`src/rtl/timer_set_datapath_pkg.sv`:
```
`default_nettype none
// ============================================================================
// Module   : timer_set_pkg
// Purpose  : Shared field selects, BCD limits and set_time layout for the
//            timer-set datapath.
// Revision : 1.0 - initial release
// ============================================================================
package timer_set_pkg;

    localparam logic [1:0] FIELD_HOUR  = 2'd0;
    localparam logic [1:0] FIELD_MIN   = 2'd1;

    localparam logic [7:0] LIMIT_HOUR  = 8'h23;
    localparam logic [7:0] LIMIT_MIN   = 8'h59;

    localparam logic [3:0] BCD_MAX     = 4'd9;

    localparam int         SET_FIELD_W = 8;
    localparam int         SET_MM_LSB  = 0;
    localparam int         SET_HH_LSB  = 8;

    // Both operands are valid packed BCD, so a plain binary compare orders them correctly.
    function automatic logic entry_in_range(input logic [1:0] field, input logic [7:0] value);
        logic ok;
        ok = 1'b0;
        case (field)
            FIELD_HOUR: ok = (value <= LIMIT_HOUR);
            FIELD_MIN:  ok = (value <= LIMIT_MIN);
            default:    ok = 1'b0;
        endcase
        return ok;
    endfunction

endpackage
`default_nettype wire

```
`src/rtl/timer_set_datapath_if.sv`:
```
`default_nettype none
// ============================================================================
// Module   : timer_set_datapath_if
// Purpose  : Strobes and keypad digits from the timer-set PLA, plus the
//            committed time and status returned by the datapath.
// Revision : 1.0 - initial release
// ============================================================================
interface timer_set_datapath_if;

    logic        key_valid;
    logic [3:0]  key_digit;
    logic        kc;
    logic        la;
    logic        lb;
    logic        er;
    logic        lr;
    logic        ea;
    logic [1:0]  s;
    logic        k7;
    logic [15:0] set_time;
    logic        set_strobe;
    logic        digit_err;

    modport master (
        output key_valid, key_digit, kc, la, lb, er, lr, ea, s,
        input  k7, set_time, set_strobe, digit_err
    );

    modport slave (
        input  key_valid, key_digit, kc, la, lb, er, lr, ea, s,
        output k7, set_time, set_strobe, digit_err
    );

endinterface
`default_nettype wire

```
`src/rtl/timer_set_datapath_bcd_digit_buffer.sv`:
```
`default_nettype none
// ============================================================================
// Module   : bcd_digit_buffer
// Purpose  : Two-digit BCD shift register with saturating count, sticky
//            non-BCD error and, under TIMER_SET_TIMEOUT_EN, an idle clear.
// Revision : 1.0 - initial release
// ============================================================================
module bcd_digit_buffer
    import timer_set_pkg::*;
#(
    parameter int unsigned TIMEOUT_CYCLES = 1_000_000
) (
    input  wire logic       clk,
    input  wire logic       rst,
    input  wire logic       key_valid_i,
    input  wire logic [3:0] key_digit_i,
    input  wire logic       clear_i,
    input  wire logic       err_clear_i,
    output logic      [7:0] value_o,
    output logic      [1:0] count_o,
    output logic            digit_err_o
);

    logic [7:0] value_q, value_d;
    logic [1:0] count_q, count_d;
    logic       err_q,   err_d;
    logic       w_key_ok;
    logic       w_key_bad;
    logic       w_timeout;

    assign w_key_ok  = key_valid_i && (key_digit_i <= BCD_MAX);
    assign w_key_bad = key_valid_i && (key_digit_i >  BCD_MAX);

`ifdef TIMER_SET_TIMEOUT_EN
    localparam int unsigned          IDLE_W    = (TIMEOUT_CYCLES > 1) ? $clog2(TIMEOUT_CYCLES) : 1;
    localparam logic [IDLE_W-1:0]    IDLE_LAST = IDLE_W'(TIMEOUT_CYCLES - 1);

    logic [IDLE_W-1:0] idle_q, idle_d;

    // A key arriving on the terminal cycle counts as activity, so it is kept.
    assign w_timeout = (count_q != 2'd0) && (idle_q == IDLE_LAST) && !key_valid_i;

    always_comb begin
        idle_d = idle_q + 1'b1;
        if (key_valid_i || clear_i || (count_q == 2'd0) || w_timeout) begin
            idle_d = '0;
        end
    end

    always_ff @(posedge clk or posedge rst) begin
        if (rst) begin
            idle_q <= '0;
        end else begin
            idle_q <= idle_d;
        end
    end
`else
    assign w_timeout = 1'b0;
`endif

    always_comb begin
        value_d = value_q;
        count_d = count_q;
        err_d   = err_q;
        if (clear_i || w_timeout) begin
            value_d = 8'h00;
            count_d = 2'd0;
        end else if (w_key_ok) begin
            value_d = {value_q[3:0], key_digit_i};
            if (count_q != 2'd2) begin
                count_d = count_q + 2'd1;
            end
        end
        // A clear in the same cycle drops the key, including its error flag.
        if (err_clear_i) begin
            err_d = 1'b0;
        end else if (w_key_bad && !clear_i) begin
            err_d = 1'b1;
        end
    end

    always_ff @(posedge clk or posedge rst) begin
        if (rst) begin
            value_q <= 8'h00;
            count_q <= 2'd0;
            err_q   <= 1'b0;
        end else begin
            value_q <= value_d;
            count_q <= count_d;
            err_q   <= err_d;
        end
    end

    assign value_o     = value_q;
    assign count_o     = count_q;
    assign digit_err_o = err_q;

endmodule
`default_nettype wire

```
`src/rtl/timer_set_datapath.sv`:
```
`default_nettype none
// ============================================================================
// Module   : timer_set_datapath
// Purpose  : Hour/minute entry registers, limit check (k7) and committed
//            set_time with one-cycle set_strobe. Option: TIMER_SET_TIMEOUT_EN.
// Revision : 1.0 - initial release
// ============================================================================
module timer_set_datapath
    import timer_set_pkg::*;
#(
    parameter int unsigned TIMEOUT_CYCLES = 1_000_000
) (
    input wire logic             clk,
    input wire logic             rst,
    timer_set_datapath_if.slave  bus
);

    logic [7:0]  w_value;
    logic [1:0]  w_count;
    logic        w_digit_err;

    logic [7:0]  a_q, a_d;
    logic [7:0]  b_q, b_d;
    logic [15:0] r_q, r_d;
    logic        strobe_q, strobe_d;

    bcd_digit_buffer #(
        .TIMEOUT_CYCLES (TIMEOUT_CYCLES)
    ) u_buf (
        .clk         (clk),
        .rst         (rst),
        .key_valid_i (bus.key_valid),
        .key_digit_i (bus.key_digit),
        .clear_i     (bus.kc | bus.er),
        .err_clear_i (bus.kc),
        .value_o     (w_value),
        .count_o     (w_count),
        .digit_err_o (w_digit_err)
    );

    // Latches read the registered buffer, so a same-cycle er still delivers the old digits,
    // and lr with la/lb commits the previous A/B.
    always_comb begin
        a_d      = a_q;
        b_d      = b_q;
        r_d      = r_q;
        strobe_d = bus.ea;
        if (bus.la) begin
            a_d = w_value;
        end
        if (bus.lb) begin
            b_d = w_value;
        end
        if (bus.lr) begin
            r_d[SET_HH_LSB +: SET_FIELD_W] = a_q;
            r_d[SET_MM_LSB +: SET_FIELD_W] = b_q;
        end
    end

    always_ff @(posedge clk or posedge rst) begin
        if (rst) begin
            a_q      <= 8'h00;
            b_q      <= 8'h00;
            r_q      <= 16'h0000;
            strobe_q <= 1'b0;
        end else begin
            a_q      <= a_d;
            b_q      <= b_d;
            r_q      <= r_d;
            strobe_q <= strobe_d;
        end
    end

    assign bus.k7         = (w_count == 2'd2) && entry_in_range(bus.s, w_value);
    assign bus.set_time   = r_q;
    assign bus.set_strobe = strobe_q;
    assign bus.digit_err  = w_digit_err;

endmodule
`default_nettype wire
```
`src/flat_wrapper.sv`:
```
// flat-port wrapper written by rule: the top's interface ports become plain ports
module timer_set_datapath_flat import timer_set_pkg::*;
#(
    parameter int unsigned TIMEOUT_CYCLES = 1_000_000
)
  (clk, rst, bus_key_valid, bus_key_digit, bus_kc, bus_la, bus_lb, bus_er, bus_lr, bus_ea, bus_s, bus_k7, bus_set_time, bus_set_strobe, bus_digit_err);
  timer_set_datapath_if bus_i ();
  input wire logic clk;
  input wire logic rst;
  input wire logic [$bits(bus_i.key_valid)-1:0] bus_key_valid;
  input wire logic [$bits(bus_i.key_digit)-1:0] bus_key_digit;
  input wire logic [$bits(bus_i.kc)-1:0] bus_kc;
  input wire logic [$bits(bus_i.la)-1:0] bus_la;
  input wire logic [$bits(bus_i.lb)-1:0] bus_lb;
  input wire logic [$bits(bus_i.er)-1:0] bus_er;
  input wire logic [$bits(bus_i.lr)-1:0] bus_lr;
  input wire logic [$bits(bus_i.ea)-1:0] bus_ea;
  input wire logic [$bits(bus_i.s)-1:0] bus_s;
  output wire logic [$bits(bus_i.k7)-1:0] bus_k7;
  output wire logic [$bits(bus_i.set_time)-1:0] bus_set_time;
  output wire logic [$bits(bus_i.set_strobe)-1:0] bus_set_strobe;
  output wire logic [$bits(bus_i.digit_err)-1:0] bus_digit_err;
  assign bus_i.key_valid = bus_key_valid;
  assign bus_i.key_digit = bus_key_digit;
  assign bus_i.kc = bus_kc;
  assign bus_i.la = bus_la;
  assign bus_i.lb = bus_lb;
  assign bus_i.er = bus_er;
  assign bus_i.lr = bus_lr;
  assign bus_i.ea = bus_ea;
  assign bus_i.s = bus_s;
  assign bus_k7 = bus_i.k7;
  assign bus_set_time = bus_i.set_time;
  assign bus_set_strobe = bus_i.set_strobe;
  assign bus_digit_err = bus_i.digit_err;
  timer_set_datapath #(.TIMEOUT_CYCLES(TIMEOUT_CYCLES)) u_core (.clk(clk), .rst(rst), .bus(bus_i));
endmodule
```
`config.mk`:
```
export PLATFORM = asap7
export DESIGN_NAME = timer_set_datapath_flat
export DESIGN_NICKNAME = d
export VERILOG_FILES = /design/src/rtl/timer_set_datapath_pkg.sv /design/src/rtl/timer_set_datapath_if.sv /design/src/rtl/timer_set_datapath_bcd_digit_buffer.sv /design/src/rtl/timer_set_datapath.sv /design/src/flat_wrapper.sv
export SDC_FILE = /design/constraint.sdc
export NUM_CORES = 1
export LEC_CHECK = 0
export BUFFER_PORTS_ARGS = -buffer_cell BUFx2_ASAP7_75t_R
export CAP_MARGIN = 20
export CORE_UTILIZATION = 40
export CORNER = TC
export CTS_BUF_LIST = BUFx8_ASAP7_75t_R
export CTS_CLUSTER_SIZE = 25
export DETAILED_ROUTE_END_ITERATION = 8
export PLACE_DENSITY_LB_ADDON = 0.05
export SLEW_MARGIN = 20
export SYNTH_ARGS = -nofsm -noshare
export SYNTH_HDL_FRONTEND = slang
export SYNTH_SLANG_ARGS = --single-unit
```
`constraint.sdc`:
```
# times in ps, capacitances in fF
create_clock -name clk -period 278 [get_ports clk]
set_input_delay 27.8 -clock clk [delete_from_list [all_inputs] [get_ports clk]]
set_output_delay 27.8 -clock clk [all_outputs]
set_load 5 [all_outputs]
```
==> results of run 1 <==
## flip-flops by register name (all words and copies together) (netlist names)
signal	flops
u_core.bus.set_strobe	1
u_core.b_q	8
u_core.u_buf.value_o	8
u_core.u_buf.digit_err_o	1
u_core.u_buf.count_o	2
u_core.a_q	8
u_core.bus.set_time	16
## per-layer routing
metal | GRT usage, % | vias up | routed length (um)
M7 | 0 | - | 0
M6 | 0 | 0 | 0
M5 | 2.027 | 0 | 16
M4 | 2.498 | 19 | 33
M3 | 11.41 | 61 | 225
M2 | 11.65 | 1054 | 190
M1 | - | 748 | -
## worst max path at each step
stage,from,to,cells after the start
final,u_core.u_buf.value_o[5],bus_k7,5
after global routing,u_core.u_buf.value_o[5],bus_k7,5
after CTS,u_core.u_buf.value_o[5],bus_k7,5
after detailed placement,u_core.u_buf.value_o[4],bus_k7,4
after global placement,u_core.u_buf.value_o[4],bus_k7,4
after floorplan,u_core.u_buf.value_o[5],bus_k7,3
## critical path, cell delays in order (launching register included)
cell	delay, ps
DFFASRHQNx1	59
BUFx3	24
AND4x2	34
OR4x1	18
AND5x1	39
BUFx3	25
## what timing repair did
item / 4_1_cts / 5_1_grt
endpoints found under the setup margin: 1 / 1
gates cloned: 0 / 0
pin swaps: 1 / 2
setup buffers: 7 / 0
hold buffers: 3 / 0
gates resized for setup: 1 / 0
hold endpoints to repair: 2 / 0
## cells in the mapped netlist
cell type and count:
AND5x1 3, TIEHIx1 1, AO21x1 6, AOI21x1 1
INVx1 43, OR2x2 1, OAI21x1 5, BUFx2 7
NAND2x1 32, OR4x1 5, AND2x2 1, DFFASRHQNx1 44
OA21x2 37, AND4x2 1, OA211x2 1, NOR2x1 1
AND4x1 4, OR3x1 2
## kinds of logic (layout without fill, tap and decap cells)
| logic type | after synthesis | in the layout | share of synthesized area [%] |
|---|---|---|---|
| other | 1 | 44 | 0.1516 |
| and+or+nand+nor | 50 | 50 | 16.02 |
| AOI/OAI and AO/OA | 50 | 50 | 17.74 |
| buffers and inverters | 50 | 96 | 8.287 |
| DFF | 44 | 44 | 57.81 |
## per-stage QoR
stage          instance area, um2  hold WS (ps)
3_5_place_dp                34.72         33.53
2_1_floorplan               30.73         17.42
3_3_place_gp                34.72         33.26
5_1_grt                     36.54         5.368
6_report                    36.54         6.254
4_1_cts                     36.54         6.015
## cell type report
cell class                 instances  share of cell area, %
timing repair buffer              46                  9.617
clock inverter                     2                 0.2793
inverter                          43                  5.188
clock buffer                       5                  2.394
tap                               62                  4.948
sequential                        44                  45.65
multi-input combinational        100                  26.66
tie                               44                  5.267
## report_power, final
| group | internal [uW] | total [uW] | leakage (uW) | switching [uW] |
|---|---|---|---|---|
| clock network | 63.0 | 122 | 0.00127 | 59.4 |
| logic | 31.0 | 78.1 | 0.0142 | 47.1 |
| registers | 154 | 161 | 0.00738 | 7.01 |
| total | 248 | 362 | 0.0229 | 114 |
==> results.py, run 1 <==
metrics = {
    "run_status": {
        "run_status": "complete, no violations",
    },
    "placement": {
        "port-buffer-count": 33,
        "dpl.cell_count": 329,
        "dp_hpwl_um": 334.7,
        "dp_slack_ps": 36.29,
        "gp_congestion": 0.5036,
    },
    "grt": {
        "grt_max_degree": 45,
        "grt_overflow_total": 0,
        "grt.total_usage_pct": 5.627,
        "first_pass_grt_wire_length_um": 800,
        "vias_in_the_first_global_route": 1834,
    },
    "timing": {
        "worst-slew-pin-transition_ps": 190.0,
        "final_setup_violation_count": 0,
        "max-slew-margin-rel_pct": 40.64,
        "rsz0062_at_grt": "yes",
        "hold_viol": 0,
        "period_minus_slack_ps": 275.3,
        "finalWorstSetupSlack_ps": 2.677,
        "timing_max_transition_violations_final": 0,
        "fmax_ghz": 3.632,
        "timing.clock.skew_ps": 1.986,
        "fin_setup_tns_ps": 0,
        "layout_worst_path_cycle_share_pct": 99.04,
    },
    "layout": {
        "post_route_cells_drive_above_1_share_pct": 33.10,
        "seqCellArea_um2": 16.68,
        "finish.utilization_pct": 51.82,
        "multiInputGateArea_um2": 9.739,
        "mostFrequentLayoutCells": "DFFASRHQNx1, TIEHIx1, INVx1",
        "num-fill-cells": 432,
        "n_diodes": 0,
        "layout_net_count": 299,
        "area_growth_pct": 26.63,
        "layoutNonFillerInstCount": 346,
    },
    "die": {
        "design.core.area_um2": 70.51,
        "row_count": 31,
        "dieWidth_um": 10.49,
        "die_area_um2": 110.1,
        "dieHeight_um": 10.49,
        "floorplan.initialDensity_pct": 40.92,
        "boundary_pins": 34,
    },
    "logic_synthesis": {
        "netlist_area_um2": 28.85,
        "synth_area_leader_cell": "DFFASRHQNx1",
        "synthesis.instances": 195,
        "ys_seq_area_share_pct": 57.81,
        "synth.area.top_cells": "DFFASRHQNx1, OA21x2, NAND2x1, INVx1, OAI21x1",
        "ys_ff_latch": 44,
        "number_of_distinct_library_cells_after_synthesis": 18,
        "synth.yosys.warnings": 1,
        "syn_area_per_cell_um2": 0.1480,
        "synthDominantCellAreaShare_pct": 57.81,
    },
    "detailed_routing": {
        "router_iterations_before_antenna_repair": 3,
        "num_vias": 1882,
        "vias_per_cell": 5.439,
        "route.antenna.remaining_nets": 0,
        "routed_wl_um": 466,
        "initialDrtViolationCount": 47,
        "detailed_route_drc_error_count": 0,
        "drt-wirelength-per-cell_um": 1.347,
    },
    "setup_path": {
        "startpoint_type": "flop",
        "path_max_fanout": 4,
        "worst-setup-path-type": "flop to output pin",
        "worst_r2r_start": "u_core.u_buf.value_o[2]",
        "required_ps": 250,
        "cp-end-kind": "output pin",
        "critical_path_at_ps": 248,
        "regToRegEndpoint": "u_core.u_buf.value_o[6]",
        "register_to_register_setup_slack_ps": 114,
        "worstRegToRegCells": 3,
    },
    "hold_path": {
        "whs_endpoint": "u_core.u_buf.digit_err_o",
        "min_path_cells": 3,
        "tightest_hold_check_type": "input port to flop",
        "worst_hold_startpoint": "bus_kc",
    },
    "clocking": {
        "h-tree-depth": 2,
        "tritoncts": "done",
        "clock-root-buffer": "BUFx8",
        "clk_pin_slew_ps": 17,
        "clk_latency_ps": 48,
        "tritoncts.num_buffers": 5,
        "cts_max_path_buffers": 2,
        "cts_num_sinks": 44,
    },
    "power_and_ir_drop": {
        "power_consumption_uw": 362.0,
        "power.ir.vdd_worst_uv": 2788,
        "power-per-cell-area_mw_per_mm2": 9908,
        "p_leak_uw": 0.02289,
    },
    "run": {
        "timing.max_cap.violations": 0,
    },
}
No activity file was read; power rests on OpenSTA's default activity.
==> run 2: changes to the inputs <==
- CTS_BUF_LIST: BUFx8_ASAP7_75t_R -> not set
- SYNTH_HIERARCHICAL: not set -> 1
- SYNTH_MINIMUM_KEEP_SIZE: not set -> 0
==> run 2 against run 1 <==
Sequential cell count unchanged. First-iteration DRC count is 30% lower. Clock skew increased by 2.6 ps. Critical path type unchanged. Highest routed layer unchanged. Wire length is 3.9% higher. Final area is 1.7% higher. Largest cell class unchanged.
==> results.py, run 2 <==
metrics = {
    "timing": {
        "timing_max_transition_violations_final": 0,
        "layout_worst_path_cycle_share_pct": 98.48,
        "max-slew-margin-rel_pct": 56.59,
        "rsz0062_at_grt": "yes",
        "finalWorstSetupSlack_ps": 4.216,
        "timing.clock.skew_ps": 4.582,
        "hold_viol": 0,
        "period_minus_slack_ps": 273.8,
        "fmax_ghz": 3.653,
        "worst-slew-pin-transition_ps": 138.9,
        "final_setup_violation_count": 0,
        "fin_setup_tns_ps": 0,
    },
    "grt": {
        "vias_in_the_first_global_route": 1838,
        "grt.total_usage_pct": 5.731,
        "grt_overflow_total": 0,
        "grt_max_degree": 33,
        "first_pass_grt_wire_length_um": 830,
    },
    "power_and_ir_drop": {
        "power_consumption_uw": 335.7,
        "power-per-cell-area_mw_per_mm2": 9036,
        "power.ir.vdd_worst_uv": 2104,
        "p_leak_uw": 0.02335,
    },
    "detailed_routing": {
        "route.antenna.remaining_nets": 0,
        "router_iterations_before_antenna_repair": 2,
        "routed_wl_um": 484,
        "initialDrtViolationCount": 33,
        "detailed_route_drc_error_count": 0,
        "wirelength_m2_um": 200,
        "num_vias": 1963,
        "m3RoutedLength_um": 224,
        "vias_per_cell": 5.393,
        "drt-wirelength-per-cell_um": 1.330,
        "m4_length_um": 40,
    },
    "setup_path": {
        "required_ps": 250,
        "cp-end-kind": "output pin",
        "critical_path_at_ps": 246,
        "path_max_fanout": 4,
        "worst-setup-path-type": "flop to output pin",
        "startpoint_type": "flop",
    },
    "clocking": {
        "clk_latency_ps": 54,
        "tritoncts": "done",
        "cts_num_sinks": 44,
        "tritoncts.num_buffers": 5,
        "clock-root-buffer": "BUFx2",
        "clk_pin_slew_ps": 36,
        "cts_max_path_buffers": 2,
        "h-tree-depth": 2,
    },
    "layout": {
        "mostFrequentLayoutCells": "INVx1, BUFx2, DFFASRHQNx1, TIEHIx1, OA21x2",
        "layout_net_count": 317,
        "n_diodes": 0,
        "post_route_cells_drive_above_1_share_pct": 35.43,
        "layoutNonFillerInstCount": 364,
        "finalInstanceArea_um2": 37.15,
        "number_of_flip_flops_in_the_largest_register": 16,
        "area_growth_pct": 24.23,
        "layout_commonest_cell": "INVx1",
    },
    "placement": {
        "port-buffer-count": 33,
        "dp_hpwl_um": 348.7,
        "dpl.cell_count": 343,
        "gp_congestion": 0.5018,
        "post_dp_cell_area_um2": 35.27,
        "dp_slack_ps": 58.71,
    },
    "die": {
        "floorplan.initialDensity_pct": 41.61,
        "dieHeight_um": 10.65,
        "boundary_pins": 34,
        "row_count": 31,
        "design.core.area_um2": 71.86,
        "dieWidth_um": 10.65,
        "die_area_um2": 113.3,
    },
    "logic_synthesis": {
        "synth_area_leader_cell": "DFFASRHQNx1",
        "synthesis.instances": 214,
        "synth_flop_cell": "DFFASRHQNx1",
        "netlist_area_um2": 29.90,
        "number_of_distinct_library_cells_after_synthesis": 23,
        "synth.yosys.warnings": 34,
        "synthDominantCellAreaShare_pct": 55.78,
        "ys_ff_latch": 44,
        "synth.most_common_cell": "INVx1",
        "async_reset_ff_share_pct": 100.0,
        "ys_seq_area_share_pct": 55.78,
        "synth.area.top_cells": "DFFASRHQNx1, OA21x2, NAND2x1, INVx1, AO21x2",
        "netlist_top_cells_count": "INVx1, DFFASRHQNx1, OA21x2",
        "syn_area_per_cell_um2": 0.1397,
    },
    "run_status": {
        "run_status": "complete, no violations",
    },
    "run": {
        "timing.max_cap.violations": 0,
    },
    "hold_path": {
        "tightest_hold_check_type": "input port to asynchronous set/reset pin",
    },
}
run 2: changes by cell type after synthesis, moves of 3 or more:
cell     previous run  this run
AND3x1              0         3
INVx1              43        56
AND5x1              3         0
AO21x1              6         3
AO21x2              0         7
BUFx3               0         3
OA21x2             37        33
OAI21x1             5         1
run 2: area by class of cell:
cell class / instances / area [um2]
Sequential cell: 44 / 16.68
Clock buffer: 7 / 0.7144
Fill cell: 412 / 34.72
Tap cell: 62 / 1.808
Inverter: 58 / 2.624
Multi-Input combinational cell: 101 / 9.798
Tie cell: 44 / 1.925
Timing Repair Buffer: 48 / 3.601
run 2: worst max-delay path: stages (launching register included):
cell and delay, ps:
DFFASRHQNx1 61, INVx1 18, OR4x1 39, OA211x2 37, AOI21x1 13, BUFx3 25
run 2: logic make-up (layout without fill, tap and decap cells):
logic type	count (synthesis)	in the layout	share of synthesized area [%]
AOI/OAI and AO/OA	50	50	17.41
buffers and inverters	67	113	11.17
DFF	44	44	55.78
other	2	44	0.2925
and+or+nand+nor	51	51	15.36
run 2: routing by layer:
layer	part of all wire (%)	global-route usage, %	vias up
M5	3.7	1.988	0
M7	0	0	-
M2	41	12.44	1081
M4	8.3	2.741	21
M6	0	0	0
M1	-	-	780
M3	46	11.02	81
run 2: final timing paths:
check | from | end | slack [ps] | depth (start not counted)
worst max-delay path | u_core/u_buf/value_o[4] | bus_k7 | 4 | 5
worst min-delay path | rst | u_core/u_buf/count_o[1] | 5 | 3
worst max register to register | u_core/u_buf/value_o[2] | u_core/b_q[2] | 109 | 5
worst min register to register | u_core/u_buf/digit_err_o | u_core/u_buf/digit_err_o | 57 | 1
max in group asynchronous | rst | u_core/bus.set_time[10] | 181 | 5
min in group clk | bus_kc | u_core/u_buf/digit_err_o | 6 | 4
run 2: repair_timing:
item                                    CTS  global route
pin swaps                                 0             1
endpoints found under the setup margin    1             1
hold buffers                              7             2
gates resized for setup                   2             3
setup buffers                             3             2
hold endpoints to repair                 18             2
run 2: per-stage QoR:
step / hold slack (ps) / util (%)
after floorplan: 17.42 / -
after global placement: 33.21 / 49.08
after detailed placement: 33.42 / 49.08
after CTS: 0.9793 / 51.19
after global routing: 1.610 / 51.69
final: 5.457 / 51.69
run 2: where the power goes:
part / internal, uW / leakage, uW / switching, uW
Combinational: 31.4 / 0.0152 / 47.5
Clock: 42.5 / 0.000819 / 56.6
Sequential: 151 / 0.00736 / 6.35
==> run 3: changes to the inputs <==
- ABC_AREA: not set -> 1
==> run 3 against run 2 <==
Sequential cell count stayed put. Critical path depth unchanged. First-iteration DRC count fell by 48%.
==> results.py, run 3 <==
metrics = {
    "power_and_ir_drop": {
        "power-per-cell-area_mw_per_mm2": 8600,
        "p_leak_uw": 0.02383,
        "power_frac_comb_pct": 24.3,
        "p_int_uw": 211.8,
        "netSwitchingFraction_pct": 35.09,
        "sequentialPowerShare_pct": 45.4,
        "clkPwrFrac_pct": 30.3,
        "power.ir.vdd_worst_uv": 2360,
        "total_switching_power_uw": 114.5,
    },
    "setup_path": {
        "path_max_fanout": 3,
        "timing.critical_path.buf_inv": 3,
        "critPathTopFamily": "flip-flops",
        "regToRegEndpoint": "u_core/u_buf/count_o[0]",
        "worst_r2r_start": "u_core/u_buf/count_o[0]",
        "startpoint_type": "flop",
        "path_cells": "INVx2 -> INVx1 -> OR4x1 -> AOI21x1 -> BUFx3",
        "critical_path_at_ps": 235,
        "worst-setup-path-type": "flop to output pin",
        "register_to_register_setup_slack_ps": 113,
        "critPathLaunch": "u_core/u_buf/count_o[1]",
        "cp-end-kind": "output pin",
        "critical-path-max-stage-delay_ps": 72,
        "worstRegToRegCells": 5,
        "slowest_stage_cell_crit_path": "DFFASRHQNx1",
        "required_ps": 250,
    },
    "layout": {
        "layoutNonFillerInstCount": 356,
        "layout_net_count": 307,
        "area_growth_pct": 20.01,
        "post_route_cells_drive_above_1_share_pct": 29.79,
        "n_diodes": 0,
        "num-fill-cells": 410,
        "layout_commonest_cell": "BUFx2",
        "number_of_flip_flops_in_the_largest_register": 16,
        "mostFrequentLayoutCells": "BUFx2, DFFASRHQNx1, TIEHIx1",
    },
    "timing": {
        "fmax_ghz": 3.809,
        "hold_viol": 0,
        "worst-slew-pin-transition_ps": 138.3,
        "timing.clock.skew_ps": 4.251,
        "period_minus_slack_ps": 262.5,
        "timing_max_transition_violations_final": 0,
        "rsz0062_at_grt": "no",
        "max-slew-margin-rel_pct": 56.78,
        "final_setup_violation_count": 0,
        "fin_setup_tns_ps": 0,
        "layout_worst_path_cycle_share_pct": 94.44,
        "hold_slack_ps": 2.050,
    },
    "die": {
        "dieHeight_um": 10.89,
        "die_area_um2": 118.6,
        "row_count": 32,
        "boundary_pins": 34,
        "design.core.area_um2": 76.52,
        "floorplan.initialDensity_pct": 41.33,
        "dieWidth_um": 10.89,
    },
    "run": {
        "timing.max_cap.violations": 0,
    },
    "run_status": {
        "run_status": "complete, no violations",
    },
    "logic_synthesis": {
        "netlist_top_cells_count": "DFFASRHQNx1, INVx1, NAND2x1",
        "synth.yosys.warnings": 34,
        "synth.most_common_cell": "DFFASRHQNx1",
        "syn_area_per_cell_um2": 0.1528,
        "synth_flop_cell": "DFFASRHQNx1",
        "number_of_distinct_library_cells_after_synthesis": 24,
        "synthesis.instances": 207,
        "synthDominantCellAreaShare_pct": 52.74,
        "synth.area.top_cells": "DFFASRHQNx1, NAND2x1, OA21x2, INVx1, NOR2x1",
        "ys_ff_latch": 44,
        "async_reset_ff_share_pct": 100.0,
        "ys_seq_area_share_pct": 52.74,
        "netlist_area_um2": 31.62,
        "synth_area_leader_cell": "DFFASRHQNx1",
    },
    "placement": {
        "gp_congestion": 0.5258,
        "port-buffer-count": 33,
        "dpl.cell_count": 340,
        "dp_hpwl_um": 358.8,
    },
    "detailed_routing": {
        "router_iterations_before_antenna_repair": 2,
        "num_vias": 1817,
        "detailed_route_drc_error_count": 0,
        "drt-wirelength-per-cell_um": 1.323,
        "route.antenna.remaining_nets": 0,
        "initialDrtViolationCount": 17,
        "routed_wl_um": 471,
        "vias_per_cell": 5.104,
    },
    "clocking": {
        "h-tree-depth": 2,
        "clk_pin_slew_ps": 36,
        "tritoncts.num_buffers": 5,
        "clk_latency_ps": 53,
        "cts_max_path_buffers": 2,
        "clock-root-buffer": "BUFx2",
        "tritoncts": "done",
        "cts_num_sinks": 44,
    },
    "grt": {
        "vias_in_the_first_global_route": 1678,
        "grt_max_degree": 33,
        "grt.total_usage_pct": 5.216,
        "first_pass_grt_wire_length_um": 803,
        "grt_overflow_total": 0,
    },
    "hold_path": {
        "whs_endpoint": "u_core/u_buf/digit_err_o",
        "tightest_hold_check_type": "input port to flop",
        "min_path_cells": 4,
        "worst_hold_startpoint": "bus_key_valid",
    },
}
## run 3: cell types whose count changed after synthesis, moves of 6 or more
cell / previous run / this run
AND4x1: 6 / 0
AO21x1: 3 / 12
INVx1: 56 / 34
NOR2x1: 1 / 17
OA21x2: 33 / 17
OAI21x1: 1 / 11
## run 3: per-stage QoR
stage / total power [uW] / area [um2] / utilization, % / setup WS [ps]
floorplan: 218.2 / 33.46 / - / 68.48
global placement: 230.7 / 36.55 / 47.77 / 46.05
detailed placement: 231.0 / 36.55 / 47.77 / 42.89
CTS: 329.9 / 37.92 / 49.56 / 1.662
global route: 338.4 / 37.95 / 49.60 / 0.5003
finish: 326.4 / 37.95 / 49.60 / 15.47
## run 3: power groups by stage
stage	registers, uW	logic [uW]	clock network, uW
after floorplan	152	66.0	0
after global placement	153	78.0	0
after detailed placement	153	78.3	0
final	148	79.3	99.0
after global routing	149	84.4	105
after CTS	148	80.4	101
## run 3: routing by layer
layer	routed length (um)	vias to the layer above	global-route usage, %
M7	0	-	0
M1	-	751	-
M2	199	991	11.98
M3	223	62	9.780
M4	34	13	2.240
M6	0	0	0
M5	13	0	1.632
## run 3: worst min-delay path, stage by stage
cell	delay (ps)
BUFx2	16
INVx1	7
OR3x1	16
AOI21x1	9
## run 3: repair_timing
item	4_1_cts	5_1_grt
resized for setup	0	2
endpoints found under the setup margin	0	1
setup buffers	0	0
hold buffers	9	0
hold endpoints to repair	16	0
## run 3: worst max-delay path by stage
stage / endpoint / slack [ps] / depth (start not counted)
2_1_floorplan: u_core/u_buf/value_o[1] / 68 / 7
3_3_place_gp: u_core/u_buf/value_o[0] / 46 / 8
4_1_cts: bus_k7 / 2 / 5
6_report: bus_k7 / 15 / 5
3_5_place_dp: u_core/u_buf/value_o[6] / 43 / 8
5_1_grt: bus_k7 / 0.5 / 5
## run 3: final cells by class
| type | count | area [um2] | area share [%] |
|---|---|---|---|
| clock buffer | 7 | 0.7144 | 1.882 |
| inverter | 39 | 2.085 | 5.494 |
| multi-input combinational | 114 | 11.37 | 29.97 |
| sequential | 44 | 16.68 | 43.95 |
| tap | 64 | 1.866 | 4.917 |
| tie | 44 | 1.925 | 5.071 |
| timing repair buffer | 44 | 3.310 | 8.721 |
## run 3: cells by family after synthesis
| logic type | count (synthesis) | share of synthesized area [%] |
|---|---|---|
| AOI/OAI and AO/OA | 49 | 16.00 |
| other | 2 | 0.2766 |
| buffers and inverters | 47 | 11.02 |
| DFF | 44 | 52.74 |
| and+or+nand+nor | 65 | 19.96 |
